<file path="src/rtl/matrix_transpose_stream.sv">
// Element-serial square matrix transposer: row-major words in, column-major words out.
// Two ping-pong banks let one matrix be written while the previous one is read.
module matrix_transpose_stream #(
  parameter int MATRIX_SIZE = 3,
  parameter int WORD_LENGTH = 8
) (
  input  logic                   clk,
  input  logic                   reset,
  input  logic [WORD_LENGTH-1:0] in_data,
  input  logic                   in_valid,
  output logic                   in_ready,
  output logic [WORD_LENGTH-1:0] out_data,
  output logic                   out_valid,
  input  logic                   out_ready,
  output logic                   out_first,
  output logic                   out_last
);

  localparam int CW = (MATRIX_SIZE > 1) ? $clog2(MATRIX_SIZE) : 1;
  localparam logic [CW-1:0] LAST_IDX = CW'(MATRIX_SIZE - 1);
  localparam logic [CW-1:0] ONE      = CW'(1);

  logic [WORD_LENGTH-1:0] mem [2][MATRIX_SIZE][MATRIX_SIZE];
  logic [1:0]    bank_full;
  logic          wr_bank, rd_bank;
  logic [CW-1:0] wr_row, wr_col, rd_row, rd_col;
  logic          wr_fire, rd_fire, wr_end, rd_end;

  assign in_ready  = !bank_full[wr_bank];
  assign out_valid = bank_full[rd_bank];
  assign wr_fire   = in_valid && in_ready;
  assign rd_fire   = out_valid && out_ready;
  assign wr_end    = (wr_row == LAST_IDX) && (wr_col == LAST_IDX);
  assign rd_end    = (rd_row == LAST_IDX) && (rd_col == LAST_IDX);

  assign out_data  = out_valid ? mem[rd_bank][rd_row][rd_col] : '0;
  assign out_first = out_valid && (rd_row == '0) && (rd_col == '0);
  assign out_last  = out_valid && rd_end;

  // Storage is deliberately left uncleared by reset; the bank flags gate all reads.
  always_ff @(posedge clk) begin
    if (wr_fire) mem[wr_bank][wr_row][wr_col] <= in_data;
  end

  // Row-major write walk.
  always_ff @(posedge clk) begin
    if (reset) begin
      wr_bank <= 1'b0;
      wr_row  <= '0;
      wr_col  <= '0;
    end else if (wr_fire) begin
      if (wr_col == LAST_IDX) begin
        wr_col <= '0;
        if (wr_row == LAST_IDX) begin
          wr_row  <= '0;
          wr_bank <= !wr_bank;
        end else begin
          wr_row <= wr_row + ONE;
        end
      end else begin
        wr_col <= wr_col + ONE;
      end
    end
  end

  // Column-major read walk: row index moves fastest.
  always_ff @(posedge clk) begin
    if (reset) begin
      rd_bank <= 1'b0;
      rd_row  <= '0;
      rd_col  <= '0;
    end else if (rd_fire) begin
      if (rd_row == LAST_IDX) begin
        rd_row <= '0;
        if (rd_col == LAST_IDX) begin
          rd_col  <= '0;
          rd_bank <= !rd_bank;
        end else begin
          rd_col <= rd_col + ONE;
        end
      end else begin
        rd_row <= rd_row + ONE;
      end
    end
  end

  // Fill and drain always target different banks, so both updates may land together.
  always_ff @(posedge clk) begin
    if (reset) begin
      bank_full <= 2'b00;
    end else begin
      if (wr_fire && wr_end) bank_full[wr_bank] <= 1'b1;
      if (rd_fire && rd_end) bank_full[rd_bank] <= 1'b0;
    end
  end

endmodule
</file>
<file path="config.mk">
export PLATFORM = asap7
export DESIGN_NAME = matrix_transpose_stream
export DESIGN_NICKNAME = d
export VERILOG_FILES = /design/src/rtl/matrix_transpose_stream.sv
export SDC_FILE = /design/constraint.sdc
export NUM_CORES = 1
export LEC_CHECK = 0
export BUFFER_PORTS_ARGS = -buffer_cell BUFx2_ASAP7_75t_R
export CORE_MARGIN = 1.2
export CORE_UTILIZATION = 50
export CORNER = TC
export CTS_CLUSTER_DIAMETER = 8
export DETAILED_ROUTE_END_ITERATION = 8
export GPL_TIMING_DRIVEN = 0
export PLACE_DENSITY = 0.68
export SYNTH_ARGS = -nofsm -noshare
export SYNTH_HDL_FRONTEND = slang
export SYNTH_SLANG_ARGS = --single-unit
</file>
<file path="constraint.sdc">
# times in ps, capacitances in fF
create_clock -name clk -period 500 [get_ports clk]
set_input_delay 100 -clock clk [delete_from_list [all_inputs] [get_ports clk]]
set_output_delay 100 -clock clk [all_outputs]
set_load 0.5 [all_outputs]
</file>
== Yosys cells after proc, flatten, opt, wreduce, memory -nomap -nowiden ==
Memories as Yosys holds them, arrays and structs flattened. A register that Yosys moved wholly into a read port is not among the register bits.
Cells that the tools add are included.

* Bits in registers: 12
* Bits in writable memories: 144
* Bits of input ports: 12
* Output and inout port bits: 12
* Logic and storage cells: 85
* Memories kept: 1

* Add/subtract/negate cells: 4
* Magnitude comparators: 10
* Equality and inequality tests: 4
* Multiplexer cells: 30
* Bitwise gates (word level): 7
* Reductions and logical operators: 22

{| class="wikitable"
|+ Memories
! name !! depth !! bits a word !! rd ports !! clocked after memory_dff !! wr ports !! RTL line !! text
|-
| mem || 2 || 72 || 1 || 1 || 1 || 23 || <nowiki>logic [WORD_LENGTH-1:0] mem [2][MATRIX_SIZE][MATRIX_SIZE];</nowiki>
|}

{| class="wikitable"
|+ Operators by type and width
! cell !! number
|-
| $mux W24 || 3
|-
| $mux W72 || 1
|-
| $bmux W24 S2 || 1
|-
| $demux W24 S2 || 1
|-
| $mux W8 || 4
|-
| $bmux W8 S2 || 1
|-
| $demux W8 S2 || 1
|-
| $mux W2 || 7
|-
| $logic_and A1 B1 Y1 || 13
|-
| $ge A3 B3 Y1 const B || 4
|-
| $not A2 Y3 || 4
|-
| $mux W1 || 9
|-
| $add A2 B1 Y2 const B || 4
|-
| $eq A2 B2 Y1 const B || 4
|-
| $lt A3 B1 Y1 const B || 2
|-
| $reduce_and A3 Y1 || 2
|-
| $logic_not A2 Y1 || 2
|-
| $lt A1 B2 Y1 const B || 2
|-
| $reduce_and A2 Y1 || 2
|-
| $logic_not A1 Y1 || 3
|-
| $and A2 B2 Y2 || 1
|-
| $demux W1 S1 || 2
|-
| $ge A1 B1 Y1 const B || 2
|-
| $not A2 Y2 || 1
|-
| $or A2 B2 Y2 || 1
|}

== Longest topological paths before layout ==
Gate-level depths: netlist of run 1.

* Word-level depth: 9
* Gate-level depth with buffers: 8
* Depth with buffers taken out: 6

== Least setup slack after synthesis of run 1 ==
Ideal clock, no wire load.

* Path type: register -> output
* Start: reg rd_row[0]
* End: out out_data[5]
* Arrival time: 236.2 ps
* Data required time: 400.0 ps
* Setup slack: 163.8 ps
* Stages on the path, launching flop included: 7
* Path buffers: 2
* Path through: DFFHQNx1 > BUFx3 > AND2x2 > BUFx2 > AO33x2 > AO21x1 > AO221x1

* Longest elaborated chain between the ends: 8

{| class="wikitable"
|+ RTL lines
! what !! RTL line !! text
|-
| from (decl) || 26 || <nowiki>logic [CW-1:0] wr_row, wr_col, rd_row, rd_col;</nowiki>
|-
| from (signal assigned) || 82 || <nowiki>rd_row <= rd_row + ONE;</nowiki>
|-
| $not A2 Y3 (implied by the code) || 36 || <nowiki>assign out_data = out_valid ? mem[rd_bank][rd_row][rd_col] : '0;</nowiki>
|-
| $bmux W24 S2 || 36 ||
|-
| $mux W24 (implied by the code) (2 in a row) || 36 ||
|-
| $bmux W8 S2 || 36 ||
|-
| $mux W8 (implied by the code) (2 in a row) || 36 ||
|-
| $mux W8 || 36 ||
|-
| to (decl) || 12 || <nowiki>output logic [WORD_LENGTH-1:0] out_data,</nowiki>
|}

Every way passes these cells. The select of a mux whose other input is x is not followed.

==> results of run 1 <==
synthesized netlist by cell type:
master and instances:
AOI221x1_ASAP7_75t_R 2, OA31x2_ASAP7_75t_R 1, NAND2x1_ASAP7_75t_R 244, INVx2_ASAP7_75t_R 3, AO21x1_ASAP7_75t_R 12, AO221x1_ASAP7_75t_R 10
BUFx12f_ASAP7_75t_R 4, AOI21x1_ASAP7_75t_R 12, AO33x2_ASAP7_75t_R 15, OR2x2_ASAP7_75t_R 2, NOR2x1_ASAP7_75t_R 3, DFFHQNx1_ASAP7_75t_R 157
XNOR2x2_ASAP7_75t_R 1, BUFx6f_ASAP7_75t_R 13, AND4x1_ASAP7_75t_R 5, AOI211x1_ASAP7_75t_R 1, INVx1_ASAP7_75t_R 44, OA211x2_ASAP7_75t_R 33
AND2x2_ASAP7_75t_R 23, OR5x1_ASAP7_75t_R 14, OR3x1_ASAP7_75t_R 12, OR4x1_ASAP7_75t_R 5, BUFx3_ASAP7_75t_R 20, BUFx2_ASAP7_75t_R 37
OA21x2_ASAP7_75t_R 156, BUFx4f_ASAP7_75t_R 5, AND3x1_ASAP7_75t_R 7
worst max-delay path, stage by stage, from the launching register on:
cell and delay, ps:
DFFHQNx1_ASAP7_75t_R 49, BUFx3_ASAP7_75t_R 29, INVx2_ASAP7_75t_R 25, BUFx2_ASAP7_75t_R 47, NAND2x1_ASAP7_75t_R 16, AO33x2_ASAP7_75t_R 44, AO21x1_ASAP7_75t_R 26, AO221x1_ASAP7_75t_R 31
BUFx2_ASAP7_75t_R 20
cell type report:
| class | count | area [sq um] |
|---|---|---|
| clock buffer | 24 | 5.42 |
| tap | 108 | 3.15 |
| fill | 1096 | 94.6 |
| clock inverter | 8 | 0.729 |
| multi-input combinational | 558 | 54.9 |
| buffer | 79 | 7.99 |
| timing repair buffer | 14 | 1.02 |
| sequential | 157 | 45.8 |
| inverter | 47 | 2.10 |
logic make-up (layout without fill, tap and decap cells):
group | count (synthesis) | in the layout | synth area share
AO/OA/AOI/OAI | 242 | 242 | 0.241
flip-flops | 157 | 157 | 0.413
buffers and inverters | 126 | 172 | 0.0909
AND/OR/NAND/NOR | 315 | 315 | 0.254
XOR/XNOR | 1 | 1 | 0.00145
worst paths after layout:
check / from / slack [ps] / end
worst min register to register: bank_full[1]$_SDFF_PP0_ / 61 / bank_full[1]$_SDFF_PP0_
worst max register to register: wr_bank$_SDFFE_PP0P_ / 187 / mem[0][23]$_DFFE_PP_
worst max-delay path: flip-flop / 18 / out_data[1]
worst min-delay path: reset / 35 / wr_row[0]$_SDFFE_PP0P_
state kept, by name (all words and copies together), names as in the netlist, named ones only:
register / cells
mem: 144
bank_full: 2
rd_col: 2
rd_row: 2
wr_col: 2
wr_row: 2
rd_bank: 1
wr_bank: 1
power by group through the flow:
stage	Sequential (W)	Clock, W	Combinational (W)
global route	0.000460	0.000403	0.000157
finish	0.000458	0.000391	0.000151
detailed placement	0.000469	0	0.000149
floorplan	0.000465	0	0.000131
CTS	0.000459	0.000392	0.000150
global placement	0.000469	0	0.000148
through the flow:
stage               worst slack, ps   util  instances  power, W  hold WS (ps)
floorplan                       164      -        841  0.000596          58.4
global placement                107  0.533        963  0.000617          61.2
detailed placement              107  0.533        963  0.000619          61.1
CTS                            14.0  0.561        995   0.00100          34.9
global route                   6.24  0.562        995   0.00102          33.0
finish                         18.3  0.562        995   0.00100          35.1
metal layers:
metal | global-route usage | routed length, um | vias up
M1 | - | - | 2901
M2 | 0.243 | 994 | 4324
M3 | 0.220 | 1300 | 450
M4 | 0.0232 | 236 | 55
M5 | 0.0192 | 49 | 0
M6 | 0 | 0 | 0
M7 | 0 | 0 | -
what timing repair did:
action | 4_1_cts | 5_1_grt
resized for setup | 0 | 1
hold endpoints to repair | 0 | 0
endpoints found under the setup margin | 0 | 1
==> run summary, run 1 <==
The iteration count of the initial detailed-routing pass came out at 6. The clock skew came out at 5.86 ps. The total global-route track usage came out at 0.105. The core area came out at about 220 sq um.

The portion of total power attributed to the clock network came out at 0.391. The fraction of power consumed by sequential logic came out at 0.458. The flip-flop and latch count after synthesis came out at between 150 and 200.

The final period utilization is 0.963. The repair_antennas step left the layout with diodes totalling 0. The switching power share of the total is 0.247. The portion of synthesized cell area occupied by the leading cell type came out at 0.413. The via density per instance is 7.77. STA puts the critical path data arrival time at 382 ps. The number of pins exceeding their max-slew limit in the final report came out at 0. The placed instance area is between 100 and 150 sq um. The routed design has about 2600 um of wire. Summed over all layers, the global routing overflow is 0. The cell sitting at the root of the clock tree is a BUFx4_ASAP7_75t_R. For this design the ratio of total power to cell area is 8260 nW/um^2. The clock sink count came out at 157.

The total number of placement rows came out at 54. After clock tree synthesis, the setup repair step added 0 buffers. The setup total negative slack is 0 ps. From left edge to right edge, the die measures 17.3 um. The die covers ~300 sq um.

The first-pass GRT wire length is 3870 um. The sequential share of the synthesized area is 0.413. The measured slew at the worst slew-check pin came out at just under 70 ps. The netlist area before placement is between 100 and 150 sq um. The number of global-route vias before repair was 6,900. The library cell occupying the most area in the post-synthesis netlist is DFFHQNx1_ASAP7_75t_R. The worst setup path is launched from a flip-flop. TritonCTS built the clock tree. TritonCTS created 17 clock buffers.

The maximum achievable frequency is 2.08 GHz. Setup repair after global routing left no endpoint under its margin. The data required time of the worst path is 400 ps.

The internal power summed over all cells came out at 0.000753 W. Counting cells, the worst reg-to-reg path comes to 7. When the netlist entered floorplanning its net count stood at 853. The clock transition time at the flip-flop clock pins of the worst setup and hold paths is roughly 18 ps. The die extent in y is 17.3 um. After detailed routing, the number of remaining DRC violations is 0. Once layout is done, the placed cells without fillers occupy 121 sq um.

Input and output buffers added on the ports amount to 14. The leakage power total is 116 nW. For this configuration, the core starts out at a cell density of 0.514. The worst hold path cell count came out at 2. The type of the worst setup path is reg -> out. For this design the top-level I/O count stands at 24. In the layout the commonest cells are NAND2x1_ASAP7_75t_R (244), DFFHQNx1_ASAP7_75t_R (157), OA21x2_ASAP7_75t_R (156), BUFx2_ASAP7_75t_R (51), INVx1_ASAP7_75t_R (44). Once detail routing completed, the nets flagged for antenna violations numbered 0. Synthesis produced between 800 and 900 cells. The count of H-tree levels built during CTS came out at 4. The clock network latency to the later pin of the worst-skew pair is 87 ps.

The most common cell after layout, fill and taps aside is NAND2x1_ASAP7_75t_R. The congestion estimate from routability-driven global placement came to approximately 0.63. The count of synthesis-stage warnings from yosys came out at 1. The iteration-0 DRC count of the detailed router came out at ~190. The number of endpoints with negative hold slack in the final report is 0. The maximum VDD drop came out at 2.42 mV.

The min-delay analysis places its worst path in the category in -> reg. Counting distinct cell types in the post-synthesis netlist gives 27. Sorting the synthesized cells by area gives the leading types as DFFHQNx1_ASAP7_75t_R (41%), NAND2x1_ASAP7_75t_R (19%), OA21x2_ASAP7_75t_R (14%).

The maximum number of pins on one net before global-route repair is 17. The total net switching power came out at 0.000247 W. Once detailed placement completed, the half-perimeter wirelength came to 1870 um. The share of total power in combinational logic came out at 0.151.

The number of hold buffers added after CTS is 0. The worst-case clock buffer depth came out at 2. The clock period could shrink to 482 ps.

The highest net fanout along the worst path came out at 10. The number of violations of the max-capacitance limit came out at 0. The via count came out at 7,730. The per-instance average area after synthesis came out at ~0.13 sq um.

The flow ran to the end, and the final reports show no timing, DRC or antenna violations. The layout overhead on the synthesized area is 9.33%. The layout net count came out at 886.

The headroom to the max-slew limit came out at 0.788. The number of endpoints failing setup at the final stage came out at 0. Dividing the detail-routed wire length by the instance count gives 2.59 um. The proportion of layout cells with a drive suffix above 1 came out at 0.405. The worst setup path is captured at a primary output.
No activity file was read; power rests on OpenSTA's default activity.
==> run 2, diff against run 1 <==
Settings changed: PLACE_DENSITY 0.68 to 0.73.
==> run 2 against run 1 <==
Wire length decreased by 3.7%. Clock-buffer cell count shrank 1. Sequential cell count did not move. Clock power decreased by 4%. Clock skew decreased by 0.39 ps. Fmax fell by 0.92%. Cell area fell by 0.22%. Combinational power barely moved. Critical path type unchanged. Critical endpoint unchanged. Highest routed layer unchanged.
==> run summary, run 2 (synthesis gave the netlist of run 1 again) <==
The count of input and output buffers is 14 (unchanged). The count of instances resized after the clock tree is built was 0 (unchanged). The die extent in y is 17.3 um (unchanged). The clock skew came out at 5.47 ps (-0.391 ps). The top-level I/O count is 24 (unchanged). The global placer's final weighted congestion came out at 0.588 (-6.3%).

The layout net count is 886 (unchanged). The wire length reported by the detailed router is 2490 um (-3.7%). The maximum number of pins on one net before global-route repair is 17 (unchanged). The effective utilization at floorplan is 0.514 (unchanged). The post-route antenna net violation count came out at 0 (unchanged).

The number of pins exceeding their max-slew limit in the final report came out at 0 (unchanged). The post-route M2 wirelength came out at 1000 um (+0.70%). The most common cell after layout, fill and taps aside is NAND2x1_ASAP7_75t_R. The first-pass GRT wire length came to 3740 um (-3.2%). The clock transition time at the flip-flop clock pins of the worst setup and hold paths came out at 16 ps (-2 ps). The remaining design rule violation count is 0 (unchanged). The type of the worst setup path is reg -> out.

Setup repair after global routing left no endpoint under its margin. The worst hold path cell count is 2 (unchanged). Ranked by flip-flop count, first place goes to mem. TritonCTS built the clock tree. The final period utilization is 0.972 (+0.00894). The measured slew at the worst slew-check pin is 67.2 ps (-0.682 ps). Traced cell by cell, the critical path runs through BUFx3 > AND2x2 > BUFx2 > AO33x2 > AO21x1 > AO221x1 > BUFx2.

The routed length on M3 is 1220 um (-6.5%). The number of global-route vias before repair came out at 6,694 (-3.0%). The number of buffers created by CTS is 17 (unchanged). The power density relative to cell area is 8140 nW/um^2 (-1.5%).

The remaining global-route overflow is 0 (unchanged). The worst-case clock buffer depth came out at 2 (unchanged). The maximum achievable frequency is 2.06 GHz (-0.92%). The data arrival time of the worst path came to 386 ps (+4 ps).

The number of endpoints failing setup at the final stage is 0 (unchanged). The via density per instance came out at 7.61 (-2.1%). The highest net fanout along the worst path is 10 (unchanged). The total global-route track usage is 0.101 (-0.00312).

The clock network latency to the later pin of the worst-skew pair was 85 ps (-2 ps). The top cell types in the final layout, fill and taps aside, are NAND2x1_ASAP7_75t_R (244), DFFHQNx1_ASAP7_75t_R (157), OA21x2_ASAP7_75t_R (156), BUFx2_ASAP7_75t_R (51), INVx1_ASAP7_75t_R (44). The worst setup path is captured at a primary output. The leakage power total is 115 nW (-0.43%). The setup total negative slack was 0 ps (unchanged). The core area came out at 216 sq um (unchanged). The post-detailed-placement half-perimeter wirelength is 1770 um (-5.2%). The iteration count of the initial detailed-routing pass came out at 6 (unchanged). The iteration-0 DRC count of the detailed router is 152 (-18%). The number of endpoints with negative hold slack in the final report came out at 0 (unchanged). The setup slack of the critical path after layout came to 13.8 ps (-4.47 ps). The maximum VDD drop came to 3.73 mV (+55%). The library cell contributing the largest single delay on the critical path is DFFHQNx1_ASAP7_75t_R. The count of H-tree levels built during CTS is 4 (unchanged). The number of flip-flops under the largest register name is 144 (unchanged). The buffer type at the clock tree root is BUFx4_ASAP7_75t_R. The via count came out at 7,569 (-2.1%). The proportion of layout cells with a drive suffix above 1 is 0.405 (unchanged). The average detailed-routed wire length per instance is 2.50 um (-3.7%). The clock sink count is 157 (unchanged). The final critical-path required period came out at 486 ps (+4.47 ps). The total number of placement rows came out at 54 (unchanged). The critical path buffer and inverter count came out at 3 (-1).

The floorplan die width came out at 17.3 um (unchanged). The critical path depth came to 7 (-1). The cell depth of the worst flop-to-flop path came out at 7 (unchanged). On the critical path the largest part of the delay comes from compound AO/OA/AOI/OAI gates. The flow ran to the end, and the final reports show no timing, DRC or antenna violations. The min-delay analysis places its worst path in the category in -> reg.

The kind of launch point of the worst setup path is a flip-flop. The most frequent cell on the critical path is BUFx2_ASAP7_75t_R. The number of violations of the max-capacitance limit is 0 (unchanged). The number of buffers inserted by post-CTS setup repair was 0 (unchanged). The die outline area came out at 299 sq um (unchanged). The number of hold buffers added after CTS is 0 (unchanged). The routed wire length on M4 came out at 243 um (+3.0%).

The headroom to the max-slew limit is 0.790 (+0.00213). The final hold slack came out at 36.4 ps (+1.29 ps). The antenna cell count came out at 0 (unchanged). The post-place setup slack is 105 ps (-1.16 ps). The data required time of the worst path came out at 400 ps (about the same). The uppermost metal layer occupied by signal nets is M5. The layout overhead on the synthesized area came out at 9.09%. The worst stage delay on the critical path was 57 ps (+8 ps).
## run 2: through the flow
step                      cell area, sq um  std cells  utilization  total power [W]
after floorplan                        111        841            -         0.000596
after global placement                 115        963        0.533         0.000615
after detailed placement               115        963        0.533         0.000616
after CTS                              121        995        0.560         0.000985
after global routing                   121        995        0.560          0.00100
final                                  121        995        0.560         0.000984
## run 2: worst paths after layout
check	to	slack (ps)	startpoint
worst max-delay path	out_data[1]	14	rd_row[0]$_SDFFE_PP0P_
worst min-delay path	wr_row[0]$_SDFFE_PP0P_	36	reset
worst max register to register	mem[0][22]$_DFFE_PP_	186	wr_bank$_SDFFE_PP0P_
worst min register to register	bank_full[1]$_SDFF_PP0_	62	bank_full[1]$_SDFF_PP0_
## run 2: power by group
group / switching [W] / internal, W / leakage [nW]
Sequential: 0.0000328 / 0.000424 / 35.2
Clock: 0.000154 / 0.000224 / 8.68
Combinational: 0.0000566 / 0.0000923 / 71.5
Total: 0.000243 / 0.000741 / 115
## run 2: layer usage
metal  global-route usage  vias up
M7                      0        -
M6                      0        0
M5                 0.0156        0
M4                 0.0241       31
M3                  0.202      419
M2                  0.250     4218
M1                      -     2901
## run 2: final cells by class
cell class	instances	area, sq um
multi-input combinational	558	54.9
inverter	47	2.10
sequential	157	45.8
clock buffer	23	5.12
timing repair buffer	14	1.02
tap	108	3.15
buffer	79	7.98
fill	1105	94.9
clock inverter	9	0.787
==> run 3, diff against run 2 <==
Settings changed: RECOVER_POWER set to 100.
==> run 3 against run 2 <==
Clock power is essentially flat. Clock skew grew 0.19 ps. First-iteration DRC count grew 22%. Fmax is essentially flat. Register-to-register slack lost 32 ps. Global-route usage is the same.
==> run summary, run 3 (synthesis gave the netlist of run 1 again) <==
The flow ran to the end, and the final reports show no timing, DRC or antenna violations. The number of pins exceeding their max-slew limit in the final report came out at 0 (unchanged). The leakage power total was 107 nW (-6.9%). The area used by multi-input combinational logic is 54.9 sq um (unchanged).

The number of buffers inserted by post-CTS setup repair was 0 (unchanged). The final critical-path required period was 486 ps (+0.237 ps). The post-route antenna net violation count is 0 (unchanged). The global placer's final weighted congestion is 0.588 (unchanged). The total number of placement rows came out at 54 (unchanged). The count of instances resized after the clock tree is built came out at 0 (unchanged). The end of the worst hold path is wr_row[0]$_SDFFE_PP0P_. The area taken by flip-flops and latches is 45.8 sq um (unchanged). The floorplan die width came out at 17.3 um (unchanged).

The worst-case clock buffer depth came out at 2 (unchanged). The number of endpoints with negative hold slack in the final report is 0 (unchanged). The origin of the worst min-delay path is reset. The via density per instance came out at 7.67 (+0.89%). In this run the worst hold path is classified as in -> reg. The iteration count of the initial detailed-routing pass is 6 (unchanged).

The sum of internal, switching and leakage power was 0.000984 W (about the same). The critical path is of the reg -> out type. The post-detailed-placement half-perimeter wirelength is 1770 um (unchanged).

The average detailed-routed wire length per instance came out at 2.50 um (+0.28%). The most common cell after layout, fill and taps aside is NAND2x1_ASAP7_75t_R. The largest register by flop count is mem. The cell depth of the worst flop-to-flop path came out at 8 (+1).

The tree is rooted in a BUFx4_ASAP7_75t_R. The number of hold buffers added after CTS came out at 0 (unchanged). The number of endpoints failing setup at the final stage is 0 (unchanged). The data arrival time of the worst path is 386 ps (about the same). The die extent in y was 17.3 um (unchanged).

The clock network latency to the later pin of the worst-skew pair is 85 ps (about the same). The highest net fanout along the worst path was 10 (unchanged). The routed wire length on M4 came out at 241 um (-0.82%). The maximum VDD drop came to 3.73 mV (about the same).

The post-route M2 wirelength is 1010 um (+1.0%). The clock sink count is 157 (unchanged). The number of buffers created by CTS is 17 (unchanged). The proportion of layout cells with a drive suffix above 1 came out at 0.404 (-0.00113). The first-pass GRT wire length came out at 3740 um (unchanged).

The number of global-route vias before repair is 6,694 (unchanged). The die outline area came out at 299 sq um (unchanged). STA classifies the critical path startpoint as a flip-flop. The layout overhead on the synthesized area came out at 7.15%.

The maximum achievable frequency came out at 2.06 GHz (about the same). The setup total negative slack came out at 0 ps (unchanged). The data required time of the worst path is 400 ps (about the same). Setup repair after global routing left no endpoint under its margin. The number of violations of the max-capacitance limit is 0 (unchanged). The power density relative to cell area came to 8290 nW/um^2 (+1.8%). The layout net count is 886 (unchanged).

The headroom to the max-slew limit came out at 0.790 (about the same). The count of H-tree levels built during CTS is 4 (unchanged). The routed length on M3 is 1220 um (unchanged). The remaining global-route overflow was 0 (unchanged). The final period utilization came out at 0.973 (about the same).

The iteration-0 DRC count of the detailed router is 185 (+22%). The via count is 7,636 (+0.89%). The antenna cell count came to 0 (unchanged). The remaining design rule violation count is 0 (unchanged). Leaving out fill and tap cells, the most frequent cells in the layout are NAND2x1_ASAP7_75t_R (244), DFFHQNx1_ASAP7_75t_R (157), OA21x2_ASAP7_75t_R (156), BUFx2_ASAP7_75t_R (88), INVx1_ASAP7_75t_R (45). The category of the worst setup path capture point is a primary output.

The launch point of the worst reg-to-reg path is wr_bank$_SDFFE_PP0P_. The number of fill cells in the layout came out at 1,140 (+3.2%). The core area is 216 sq um (unchanged). The wire length reported by the detailed router was 2490 um (+0.28%). The maximum number of pins on one net before global-route repair is 17 (unchanged). The top-level I/O count is 24 (unchanged).

The reg-to-reg setup timing slack is 153 ps (-32 ps). TritonCTS built the clock tree. The effective utilization at floorplan came to 0.514 (unchanged). The measured slew at the worst slew-check pin is 67.2 ps (+0.0472 ps).

The worst register-to-register path ends at mem[1][22]$_DFFE_PP_. The number of flip-flops under the largest register name was 144 (unchanged). The final hold slack is 35.9 ps (-0.478 ps).

The clock skew came out at 5.66 ps (+0.186 ps). The total global-route track usage came out at 0.101 (unchanged). The count of input and output buffers came out at 14 (unchanged). The clock transition time at the flip-flop clock pins of the worst setup and hold paths came to 16 ps (about the same). The worst hold path cell count came to 2 (unchanged).
[run 3: cell count changes in the layout (fill, tap and decap cells not counted), moves of 4 or more]
cell	change
BUFx12f_ASAP7_75t_R	-4
BUFx2_ASAP7_75t_R	+37
BUFx6f_ASAP7_75t_R	-13
BUFx3_ASAP7_75t_R	-15
BUFx4f_ASAP7_75t_R	-5
[run 3: area by class of cell]
type,count,share of cell area
tap,108,0.0265
inverter,47,0.0176
sequential,157,0.386
multi-input combinational,558,0.463
clock inverter,9,0.00663
timing repair buffer,14,0.00860
clock buffer,23,0.0431
buffer,79,0.0491
[run 3: worst max-delay path, cell delays in order (launching register included)]
cell and delay, ps:
DFFHQNx1_ASAP7_75t_R 57, BUFx3_ASAP7_75t_R 36, AND2x2_ASAP7_75t_R 37, BUFx2_ASAP7_75t_R 38
AO33x2_ASAP7_75t_R 50, AO21x1_ASAP7_75t_R 29, AO221x1_ASAP7_75t_R 32, BUFx2_ASAP7_75t_R 20
[run 3: report_power, final]
group / internal, W / switching (W)
registers: 0.000424 / 0.0000328
logic: 0.0000915 / 0.0000567
clock network: 0.000224 / 0.000154
[run 3: worst max path at each step]
stage	start	end	slack, ps
floorplan	rd_row[0]$_SDFFE_PP0P_	out_data[5]	164
global placement	rd_row[0]$_SDFFE_PP0P_	out_data[1]	108
detailed placement	rd_row[0]$_SDFFE_PP0P_	out_data[5]	105
CTS	rd_row[0]$_SDFFE_PP0P_	out_data[5]	14
global route	rd_row[0]$_SDFFE_PP0P_	out_data[5]	0.9
finish	rd_row[0]$_SDFFE_PP0P_	out_data[1]	14
[run 3: stage by stage]
stage | area [sq um] | util | setup WS (ps) | std cells
finish | 119 | 0.550 | 13.6 | 995
floorplan | 111 | - | 164 | 841
detailed placement | 115 | 0.533 | 105 | 963
CTS | 121 | 0.560 | 14.0 | 995
global route | 119 | 0.550 | 0.893 | 995
global placement | 115 | 0.533 | 108 | 963
[run 3: layer usage]
| metal | global-route usage | up-vias | share of wire |
|---|---|---|---|
| M1 | - | 2901 | - |
| M2 | 0.250 | 4269 | 0.41 |
| M3 | 0.202 | 437 | 0.49 |
| M4 | 0.0241 | 29 | 0.097 |
| M5 | 0.0156 | 0 | 0.0096 |
| M6 | 0 | 0 | 0 |
| M7 | 0 | - | 0 |
